**config.mk**
```make
export PLATFORM = ihp-sg13g2
export DESIGN_NAME = pulse_window_sched
export DESIGN_NICKNAME = d
export VERILOG_FILES = /design/src/rtl/pulse_window_sched.sv
export SDC_FILE = /design/constraint.sdc
export NUM_CORES = 1
export LEC_CHECK = 0
export ABC_CLOCK_PERIOD_IN_PS = 7600
export BUFFER_PORTS_ARGS = -buffer_cell sg13g2_buf_2
export CORE_MARGIN = 25
export CORE_UTILIZATION = 30
export DETAILED_ROUTE_END_ITERATION = 7
export SLEW_MARGIN = 30
export SYNTH_ARGS = -nofsm -noshare
export SYNTH_HDL_FRONTEND = slang
export SYNTH_SLANG_ARGS = --single-unit
```
**constraint.sdc**
```tcl
create_clock -name clk -period 7.6 [get_ports clk]
set_input_delay 1.14 -clock clk [delete_from_list [all_inputs] [get_ports clk]]
set_output_delay 1.14 -clock clk [all_outputs]
set_load 0.05 [all_outputs]
```
**src/rtl/pulse_window_sched.sv**
```systemverilog
// Trigger-timestamping window scheduler: queues trigger times and plays one delayed gate window per trigger.
// Optional define PULSE_WIN_SCHED_MERGE_EN merges overlapping queued windows into the active one.
module pulse_window_sched #(
  parameter int unsigned DEPTH = 4,
  parameter int unsigned CW    = 32
) (
  input  logic                    clk,
  input  logic                    rst,
  input  logic                    trig_in,
  input  logic [CW-1:0]           cfg_delay,
  input  logic [CW-1:0]           cfg_width,
  input  logic                    cfg_wr,
  output logic                    cfg_ack,
  output logic                    win_out,
  output logic                    busy,
  output logic [$clog2(DEPTH):0]  pend_cnt,
  output logic                    ovf_err,
  output logic                    late_err
);

  localparam int unsigned AW = $clog2(DEPTH);
  localparam int unsigned NW = AW + 1;

  typedef enum logic [1:0] {S_IDLE, S_WAIT, S_ACTIVE} state_e;

  state_e          state_q, state_d;
  logic [CW-1:0]   tcnt_q, tcnt_d;
  logic            trig_prev_q;
  logic [CW-1:0]   mem_q [DEPTH];
  logic [AW-1:0]   wr_ptr_q, wr_ptr_d, rd_ptr_q, rd_ptr_d;
  logic [NW-1:0]   count_q, count_d;
  logic [CW-1:0]   ts_q, ts_d, dly_q, dly_d, wid_q, wid_d, end_q, end_d, end_n;
  logic [CW-1:0]   act_dly_q, act_dly_d, act_wid_q, act_wid_d;
  logic [CW-1:0]   shd_dly_q, shd_dly_d, shd_wid_q, shd_wid_d;
  logic            shd_pend_q, shd_pend_d;
  logic            win_q, win_d, ack_q, ack_d, busy_q, busy_d;
  logic            ovf_q, ovf_d, late_q, late_d;

  logic            push, pop, full, push_ok, apply;
  logic [CW-1:0]   head, elapsed, start_thr;

  assign push      = trig_in & ~trig_prev_q;
  assign full      = (count_q == NW'(DEPTH));
  assign push_ok   = push & (~full | pop);
  assign head      = mem_q[rd_ptr_q];
  assign elapsed   = tcnt_q - ts_q;
  assign start_thr = CW'(2) + dly_q;
  assign apply     = (state_q == S_IDLE) && (count_q == '0) && shd_pend_q;

`ifdef PULSE_WIN_SCHED_MERGE_EN
  // Head window in timestamp terms; room/grow are modular differences whose MSB marks "negative".
  logic [CW-1:0]   head_nom, head_end, room, grow;
  assign head_nom = head + CW'(3) + act_dly_q;
  assign head_end = head_nom + act_wid_q - CW'(1);
  assign room     = end_q + CW'(1) - head_nom;
  assign grow     = head_end - end_q;
`endif

  // Window engine next-state
  always_comb begin
    state_d = state_q;
    pop     = 1'b0;
    ts_d    = ts_q;
    dly_d   = dly_q;
    wid_d   = wid_q;
    end_n   = end_q;
    end_d   = end_q;
    win_d   = 1'b0;
    late_d  = late_q;
    case (state_q)
      S_IDLE: begin
        if (count_q != '0) begin
          pop     = 1'b1;
          ts_d    = head;
          dly_d   = act_dly_q;
          wid_d   = act_wid_q;
          state_d = S_WAIT;
        end
      end
      S_WAIT: begin
        // elapsed+1 is the cycle the window would start; nominal start is ts+3+delay
        if (elapsed >= start_thr) begin
          state_d = S_ACTIVE;
          win_d   = 1'b1;
          end_d   = tcnt_q + wid_q;
          if (elapsed > start_thr) late_d = 1'b1;
        end
      end
      S_ACTIVE: begin
`ifdef PULSE_WIN_SCHED_MERGE_EN
        if ((count_q != '0) && !room[CW-1]) begin
          pop = 1'b1;
          if (!grow[CW-1]) end_n = head_end;
        end
`endif
        end_d = end_n;
        if (tcnt_q == end_n) begin
          state_d = S_IDLE;
        end else begin
          win_d = 1'b1;
        end
      end
      default: state_d = S_IDLE;
    endcase
  end

  // FIFO bookkeeping, config shadow and status flags
  always_comb begin
    tcnt_d     = tcnt_q + CW'(1);
    wr_ptr_d   = push_ok ? wr_ptr_q + AW'(1) : wr_ptr_q;
    rd_ptr_d   = pop ? rd_ptr_q + AW'(1) : rd_ptr_q;
    count_d    = count_q + NW'(push_ok) - NW'(pop);
    ovf_d      = ovf_q | (push & full & ~pop);
    shd_dly_d  = shd_dly_q;
    shd_wid_d  = shd_wid_q;
    shd_pend_d = shd_pend_q;
    act_dly_d  = act_dly_q;
    act_wid_d  = act_wid_q;
    ack_d      = 1'b0;
    if (apply) begin
      act_dly_d  = shd_dly_q;
      act_wid_d  = shd_wid_q;
      shd_pend_d = 1'b0;
      ack_d      = 1'b1;
    end
    // A write landing on the apply cycle stays pending for the next idle window
    if (cfg_wr) begin
      shd_dly_d  = cfg_delay;
      shd_wid_d  = (cfg_width == '0) ? CW'(1) : cfg_width;
      shd_pend_d = 1'b1;
    end
    busy_d = (state_d != S_IDLE) || (count_d != '0);
  end

  always_ff @(posedge clk) begin
    if (push_ok) mem_q[wr_ptr_q] <= tcnt_q;
  end

  always_ff @(posedge clk) begin
    if (rst) begin
      state_q     <= S_IDLE;
      tcnt_q      <= '0;
      trig_prev_q <= 1'b0;
      wr_ptr_q    <= '0;
      rd_ptr_q    <= '0;
      count_q     <= '0;
      ts_q        <= '0;
      dly_q       <= '0;
      wid_q       <= CW'(1);
      end_q       <= '0;
      act_dly_q   <= '0;
      act_wid_q   <= CW'(1);
      shd_dly_q   <= '0;
      shd_wid_q   <= CW'(1);
      shd_pend_q  <= 1'b0;
      win_q       <= 1'b0;
      ack_q       <= 1'b0;
      busy_q      <= 1'b0;
      ovf_q       <= 1'b0;
      late_q      <= 1'b0;
    end else begin
      state_q     <= state_d;
      tcnt_q      <= tcnt_d;
      trig_prev_q <= trig_in;
      wr_ptr_q    <= wr_ptr_d;
      rd_ptr_q    <= rd_ptr_d;
      count_q     <= count_d;
      ts_q        <= ts_d;
      dly_q       <= dly_d;
      wid_q       <= wid_d;
      end_q       <= end_d;
      act_dly_q   <= act_dly_d;
      act_wid_q   <= act_wid_d;
      shd_dly_q   <= shd_dly_d;
      shd_wid_q   <= shd_wid_d;
      shd_pend_q  <= shd_pend_d;
      win_q       <= win_d;
      ack_q       <= ack_d;
      busy_q      <= busy_d;
      ovf_q       <= ovf_d;
      late_q      <= late_d;
    end
  end

  assign cfg_ack  = ack_q;
  assign win_out  = win_q;
  assign busy     = busy_q;
  assign pend_cnt = count_q;
  assign ovf_err  = ovf_q;
  assign late_err = late_q;

endmodule

```
==> results of run 1 <==
## worst paths after layout
check / startpoint / cells after the start / end
max: tcnt_q[2]$_SDFF_PP0_ / 21 / end_n[6]$_SDFFE_PP0P_
min reg2reg: mem_q[1][14]$_DFFE_PP_ / 2 / mem_q[1][14]$_DFFE_PP_
min: mem_q[1][14]$_DFFE_PP_ / 2 / mem_q[1][14]$_DFFE_PP_
max reg2reg: tcnt_q[2]$_SDFF_PP0_ / 21 / end_n[6]$_SDFFE_PP0P_
## kinds of logic (layout without fill, tap and decap cells)
group	after synthesis	after routing
AO/OA/AOI/OAI	626	626
flip-flops	432	432
XOR/XNOR	192	192
other	1	432
multiplexers	127	127
AND/OR/NAND/NOR	1277	1277
buffers and inverters	440	431
## power by group
group | internal, mW | total [mW] | switching [mW]
clock network | 1.24 | 1.92 | 0.669
registers | 3.20 | 3.25 | 0.0468
logic | 0.400 | 0.993 | 0.592
total | 4.85 | 6.16 | 1.31
## through the flow
step / cells / utilization / hold WS [ps] / setup WS (ps) / area, um2
floorplan: 3526 / - / 262 / 4740 / 51300
global placement: 3452 / 0.315 / 272 / 3540 / 50000
detailed placement: 3452 / 0.315 / 275 / 3490 / 50000
CTS: 3517 / 0.333 / 282 / 3470 / 52900
global route: 3517 / 0.333 / 291 / 3020 / 52900
finish: 3517 / 0.333 / 278 / 3380 / 52900
## synth_stat cells (all sizes together)
library cell,instances
a21o,42
a21oi,343
a221oi,40
a22oi,22
and2,53
and3,17
and4,17
buf,382
dfrbpq,432
inv,58
mux2,95
mux4,32
nand2,544
nand2b,110
nand3,100
nand3b,9
nand4,46
nor2,158
nor2b,45
nor3,61
nor4,55
o21ai,179
or2,34
or3,17
or4,11
tiehi,1
xnor2,114
xor2,78
## routing by layer
metal / vias up / part of all wire
Metal1: 11200 / -
Metal2: 9568 / 0.52
Metal3: 374 / 0.45
Metal4: 2 / 0.027
Metal5: - / 0.00011
## critical path, cell delays in order (launching register included)
cell	delay [ps]
dfrbpq_1	180
buf_1	170
inv_2	90
a221oi_1	260
o21ai_1	170
a21o_1	190
a21o_1	250
nand4_1	160
a221oi_1	480
o21ai_1	200
nand4_1	90
nand3_1	140
xor2_1	170
nor2_1	90
a221oi_1	130
nor2_1	220
buf_1	220
buf_1	210
buf_1	240
buf_1	220
o21ai_1	140
a21oi_2	80
## area by class of cell
| type | count | area [um2] | area share |
|---|---|---|---|
| clock buffer | 65 | 2950 | 0.0557 |
| tie | 432 | 3140 | 0.0592 |
| inverter | 58 | 318 | 0.00600 |
| multi-input combinational | 2222 | 23000 | 0.434 |
| sequential | 432 | 21200 | 0.400 |
| timing repair buffer | 308 | 2370 | 0.0448 |
## state kept, by name, indices dropped and copies added (netlist names), 3 cells and up
name	cells
shd_dly_q	32
ts_q	32
mem_q	128
pend_cnt	3
act_dly_q	32
dly_q	32
tcnt_q	32
wid_q	32
act_wid_q	32
shd_wid_q	32
end_n	32
==> flow_summary.ini, run 1 <==
[floorplanning]
start_util = 0.303
die_h_um = 451
die-width_um = 451
die-area_um2 = 203000
ios = 76
nWellTaps = 0
rows = 105
fp.coreArea_um2 = 159000

[worst_setup_path]
cp_max_fo = 8
r2r_setup_slack_ps = 3380
cp.arrival_ps = 4390
start_kind = flop
path_class = reg2reg
crit_path_end_kind = flop
cp_data_required_time_ps = 7760

[clocking]
clk_root_buffer_cell = buf_16
clockBufferDepth = 3
cts_setup_buffers = 0
cts.sinks = 432
cts_hold_buf = 0
cts.repair.resized = 0
cts_tree = done
cts.htree.levels = 3
numCtsBuffers = 63
cts.clk_slew.worst_paths_ps = 30
clock_latency_ps = 290

[global_routing]
grt_usage = 0.0562
grt-busiest-layer = Metal2
gr-usage-metal3 = 0.0921
grt_overflow = 0
grt_max_degree = 9
use_metal2 = 0.135
grtUsagemetal4 = 0.00121
antenna_found_initial = 0
grt_pass1_wl_um = 141000
grt_pass1_vias = 21600

[yosys]
synth_area_um2 = 48200
synthTopCellsByArea = dfrbpq_1, nand2_1, a21oi_1
synth.distinct_cells = 40
yosysTopAreaCellShare = 0.439
syn_area_per_cell_um2 = 15.6
synthXorXnorAreaFrac = 0.0578
synth_warnings = 1
ys_seq_area_frac = 0.439
postSynthCellCount = 3095
synth_comb_area_leader = simple AND/OR/NAND/NOR gates
ys_ff_latch = 432
synthMuxAreaShare = 0.0610
synthSimpleGateAreaFrac = 0.228
synth_compound_area_frac = 0.130
yosys.area.top_type = dfrbpq_1

[sta]
drv_fanout = 0
drv_slew = 0
fmax_ghz = 0.237
setup_viol = 0
finalCritPeriodShare = 0.556
rsz0062_at_grt = no
maxSlewHeadroom = 0.650
clock_skew_ps = 9.53
fin_crit_ps = 4220
hold_viol_final = 0
tightest_slew_ps = 877
tns_ps = 0

[routing]
wl_um = 88900
wl_per_cell_um = 25.3
routed_via_density = 6.01
drc = 0
drt_iter0_markers = 1150
wl_metal3_um = 39900
wl_metal2_um = 46600
firstDrtPassIters = 4
wl_metal4_um = 2370
vias = 21100
final_antenna_net_count = 0

[power_and_ir_drop]
p_leak_nw = 6840
power_density_nw_per_um2 = 116
worst_ir_drop_vdd_mv = 1.81
finalPower_mw = 6.16

[finish]
drive_above_1_share = 0.0577
antennaDiodeCount = 0
fill_cells = 10400
nets = 3585
area_delta_synth_final_pct = 9.75
mostFrequentLayoutCells = nand2_1, dfrbpq_1, tiehi, a21oi_1, buf_1
layout_commonest_cell = nand2_1

[run]
cap_viol_max_count = 0

[status]
status = complete, no violations

[hold_path]
min_path_type = reg2reg

[place]
post-dp-hpwl_um = 70600
place_congestion = 0.485
portBuffers = 75
Note: power is estimated with default switching activity, not from simulation.
==> run 2: changes to the inputs <==
ABC_AREA = 1   (was unset)
ABC_CLOCK_PERIOD_IN_PS = 3400   (was 7600)
clock period = 3.4 ns   (was 7.6 ns; I/O delays follow)
==> flow_summary.ini, run 2 <==
[sta]
fin_crit_ps = 3900
drv_fanout = 0
fmax_ghz = 0.256
tns_ps = -16790
tightest_slew_ps = 457
setup_ws_ps = -500
hold_viol_final = 0
timing.hold.ws_ps = 284
rsz0062_at_grt = yes
setup_viol = 37
drv_slew = 0
clock_skew_ps = 5.99
maxSlewHeadroom = 0.818
finalCritPeriodShare = 1.15

[worst_setup_path]
crit_path_frequent_cell = nand2_2
crit_path_end_kind = flop
cpPeakStageDelay_ps = 210
reg2reg_from = tcnt_q[1]$_SDFF_PP0_
reg2reg_to = end_n[26]$_SDFFE_PP0P_
path_class = reg2reg
start_kind = flop
r2r_setup_slack_ps = -500
cp.arrival_ps = 4070
cp_slowest_cell = dfrbpq_2
reg2regPathDepth = 48
cp_max_fo = 8
cp_data_required_time_ps = 3570

[yosys]
postSynthCellCount = 2705
yosys.area.top_type = dfrbpq_1
syn_area_per_cell_um2 = 15.8
synthFlopType = dfrbpq_1
synth.most_common_cell = dfrbpq_1
synth_area_um2 = 42700
synth.distinct_cells = 39
synthTopCellsByCount = dfrbpq_1, o21ai_1, nand2_1
synthTopCellsByArea = dfrbpq_1, o21ai_1, a21oi_1
yosysTopAreaCellShare = 0.495
ys_seq_area_frac = 0.495
synth_warnings = 1
ys_ff_latch = 432

[global_routing]
grt_pass1_vias = 19100
grtUsagemetal4 = 0.000591
grt_pass1_wl_um = 125000
antenna_found_initial = 0
grt-busiest-layer = Metal2
grt_max_degree = 9
use_metal2 = 0.136
gr-usage-metal3 = 0.0921
grt_usage = 0.0563
grt_overflow = 0

[power_and_ir_drop]
power_density_nw_per_um2 = 331
p_leak_nw = 5880
finalPower_mw = 16.9
worst_ir_drop_vdd_mv = 6.45

[routing]
firstDrtPassIters = 5
vias = 19200
final_antenna_net_count = 0
wl_per_cell_um = 22.4
drc = 0
wl_um = 80800
routed_via_density = 5.33
drt_iter0_markers = 840

[finish]
layout_commonest_cell = buf_1
area_delta_synth_final_pct = 19.2
drive_above_1_share = 0.112
largest_reg_flops = 128
nets = 3673
antennaDiodeCount = 0
largest_register = mem_q
mostFrequentLayoutCells = buf_1, tiehi, dfrbpq_1, o21ai_1, nand2_1
final_util = 0.361

[status]
status = finished with violations
violations = negative setup slack

[run]
cap_viol_max_count = 0

[floorplanning]
rows = 99
nWellTaps = 0
fp.coreArea_um2 = 141000
die_h_um = 427
die-area_um2 = 183000
die-width_um = 427
start_util = 0.303
ios = 76

[clocking]
clock_latency_ps = 300
cts.clk_slew.worst_paths_ps = 30
clk_root_buffer_cell = buf_16
numCtsBuffers = 63
cts.htree.levels = 3
cts.sinks = 432
clockBufferDepth = 3
cts_tree = done

[hold_path]
min_path_type = reg2reg
holdCritStartpoint = mem_q[3][17]$_DFFE_PP_
worstHoldPathCells = 2
whs_endpoint = mem_q[3][17]$_DFFE_PP_

[place]
place_congestion = 0.484
portBuffers = 75
post-dp-hpwl_um = 62700
place_ws_ps = -610
-- run 2: cells by family after synthesis --
logic type | count (synthesis) | synth area share
compound gates | 756 | 0.164
xor+xnor | 109 | 0.0370
buf+inv | 520 | 0.113
flops | 432 | 0.495
mux | 32 | 0.0136
other cells | 1 | 0.000170
simple gates | 855 | 0.177
-- run 2: layout make-up --
class / instances / area, um2
Fill cell: 9001 / 90100
Sequential cell: 432 / 21200
Multi-Input combinational cell: 1752 / 16900
Timing Repair Buffer: 604 / 4900
Tie cell: 432 / 3140
Clock buffer: 65 / 2950
Inverter: 320 / 1890
-- run 2: routing by layer --
layer,vias up,share of wire,wire length [um]
Metal5,-,0,0
Metal4,0,0.023,1850
Metal3,292,0.44,35500
Metal2,8360,0.54,43500
Metal1,10600,-,-
-- run 2: where the power goes --
group          switching [mW]  internal [mW]
Clock                    1.49           2.78
Sequential              0.364           8.02
Combinational            2.48           1.75
Total                    4.33           12.5
-- run 2: worst max-delay path, delay by kind of cell, from the launching register on --
kind	cells	cell delay (ps)
simple gates	41	2990
buf+inv	5	370
flops	1	210
compound gates	2	190
-- run 2: per-stage QoR --
step / instance area (um2) / std cells
6_report: 50900 / 3605
5_1_grt: 50900 / 3605
4_1_cts: 50600 / 3582
3_5_place_dp: 46500 / 3392
3_3_place_gp: 46500 / 3391
2_1_floorplan: 45900 / 3136
-- run 2: repair_timing --
action                                  in CTS  in global routing
resized for setup                           24                 29
setup buffers                              127                 27
hold buffers                                 0                  0
cloned                                       0                  0
pin swaps                                   21                 30
endpoints found under the setup margin      37                 41
-- run 2: worst max-delay path by stage --
| stage | slack, ps | depth (start not counted) | end | start |
|---|---|---|---|---|
| 2_1_floorplan | 4 | 49 | end_n[30]$_SDFFE_PP0P_ | dly_q[1]$_SDFFE_PP0P_ |
| 3_3_place_gp | -340 | 43 | end_n[4]$_SDFFE_PP0P_ | tcnt_q[1]$_SDFF_PP0_ |
| 3_5_place_dp | -610 | 46 | end_n[25]$_SDFFE_PP0P_ | tcnt_q[1]$_SDFF_PP0_ |
| 4_1_cts | -320 | 44 | end_n[28]$_SDFFE_PP0P_ | tcnt_q[1]$_SDFF_PP0_ |
| 5_1_grt | -810 | 48 | end_n[26]$_SDFFE_PP0P_ | tcnt_q[1]$_SDFF_PP0_ |
| 6_report | -500 | 48 | end_n[26]$_SDFFE_PP0P_ | tcnt_q[1]$_SDFF_PP0_ |
==> run 3: changes to the inputs <==
SKIP_LAST_GASP = 1   (was unset)
==> flow_summary.ini, run 3 (synthesis results as in run 2) <==
[sta]
tns_ps = -17820
drv_slew = 0
setup_viol = 37
hold_viol_final = 0
clock_skew_ps = 6.09
fmax_ghz = 0.255
tightest_slew_ps = 457
setup_ws_ps = -529
timing.hold.ws_ps = 284
rsz0062_at_grt = yes
fin_crit_ps = 3930
finalCritPeriodShare = 1.16
drv_fanout = 0
maxSlewHeadroom = 0.818

[finish]
drive_above_1_share = 0.112
mostFrequentLayoutCells = buf_1, tiehi, dfrbpq_1, o21ai_1, nand2_1
antennaDiodeCount = 0
design_area_um2 = 50900
largest_register = mem_q
area_delta_synth_final_pct = 19.2
layout_commonest_cell = buf_1
nets = 3673
largest_reg_flops = 128

[floorplanning]
die_h_um = 427
die-area_um2 = 183000
ios = 76
fp.coreArea_um2 = 141000
rows = 99
start_util = 0.303
die-width_um = 427
nWellTaps = 0

[hold_path]
whs_endpoint = dly_q[0]$_SDFFE_PP0P_
min_path_type = reg2reg
holdCritStartpoint = act_dly_q[0]$_SDFFE_PP0P_
worstHoldPathCells = 2

[power_and_ir_drop]
worst_ir_drop_vdd_mv = 6.45
p_leak_nw = 5880
power_density_nw_per_um2 = 331
finalPower_mw = 16.9

[global_routing]
grt_overflow = 0
grt_pass1_vias = 19100
grt_usage = 0.0563
grt_max_degree = 9
grt_pass1_wl_um = 125000
antenna_found_initial = 0

[routing]
wl_um = 80700
final_antenna_net_count = 0
wl_per_cell_um = 22.4
wl_metal4_um = 1880
routed_via_density = 5.33
drc = 0
drt_iter0_markers = 873
vias = 19200
firstDrtPassIters = 5
wl_metal3_um = 35400
wl_metal2_um = 43400

[clocking]
clock_latency_ps = 300
cts_hold_buf = 0
numCtsBuffers = 63
cts.sinks = 432
cts.clk_slew.worst_paths_ps = 30
cts_tree = done
clk_root_buffer_cell = buf_16
cts.htree.levels = 3
clockBufferDepth = 3

[place]
portBuffers = 75
place_congestion = 0.484
place_ws_ps = -610
post-dp-hpwl_um = 62700
place_area_um2 = 46500

[worst_setup_path]
reg2regPathDepth = 48
crit_path_frequent_cell = nand2_2
path_class = reg2reg
cpPeakStageDelay_ps = 210
cp_data_required_time_ps = 3570
crit_path_end_kind = flop
reg2reg_from = tcnt_q[1]$_SDFF_PP0_
cp.arrival_ps = 4100
start_kind = flop
reg2reg_to = end_n[26]$_SDFFE_PP0P_
cp_max_fo = 8
cp_slowest_cell = dfrbpq_2
r2r_setup_slack_ps = -530

[run]
cap_viol_max_count = 0

[status]
violations = negative setup slack
status = finished with violations
## run 3: cell counts in the layout (fill, tap and decap cells not counted)
No cell type changed its count.
## run 3: per-stage QoR
stage | util | instances
floorplan | - | 3136
global route | 0.361 | 3605
global placement | 0.330 | 3391
CTS | 0.359 | 3582
detailed placement | 0.330 | 3392
finish | 0.361 | 3605
## run 3: worst max-delay path by stage
stage	startpoint	to	slack (ps)	depth (start not counted)
after floorplan	dly_q[1]$_SDFFE_PP0P_	end_n[30]$_SDFFE_PP0P_	4	49
after global placement	tcnt_q[1]$_SDFF_PP0_	end_n[4]$_SDFFE_PP0P_	-340	43
after detailed placement	tcnt_q[1]$_SDFF_PP0_	end_n[25]$_SDFFE_PP0P_	-610	46
after CTS	tcnt_q[1]$_SDFF_PP0_	end_n[28]$_SDFFE_PP0P_	-320	44
after global routing	tcnt_q[1]$_SDFF_PP0_	end_n[26]$_SDFFE_PP0P_	-810	48
final	tcnt_q[1]$_SDFF_PP0_	end_n[26]$_SDFFE_PP0P_	-530	48
## run 3: worst max-delay path: cells and delay by family, from the launching register on
family	cells	cell delay (ps)
simple gates	41	3010
buf+inv	5	370
flops	1	210
compound gates	2	190
## run 3: what timing repair did
action / CTS / global route
cloned: 0 / 0
gates resized for setup: 24 / 29
pin swaps: 21 / 30
hold endpoints to repair: 0 / 0
setup buffers: 127 / 27
setup endpoints to repair: 37 / 41
## run 3: power by group
part	internal [mW]	switching (mW)
Combinational	1.75	2.48
Clock	2.78	1.48
Sequential	8.02	0.363
## run 3: final cells by class
cell class | instances | area [um2]
multi-input combinational | 1752 | 16900
clock buffer | 65 | 2950
timing repair buffer | 604 | 4900
inverter | 320 | 1890
fill | 9001 | 90100
sequential | 432 | 21200
tie | 432 | 3140
## run 3: metal layers
metal | vias to the layer above | part of all wire | GRT usage
Metal4 | 0 | 0.023 | 0.000591
Metal1 | 10600 | - | -
Metal2 | 8349 | 0.54 | 0.136
Metal5 | - | 0 | 0
Metal3 | 316 | 0.44 | 0.0921
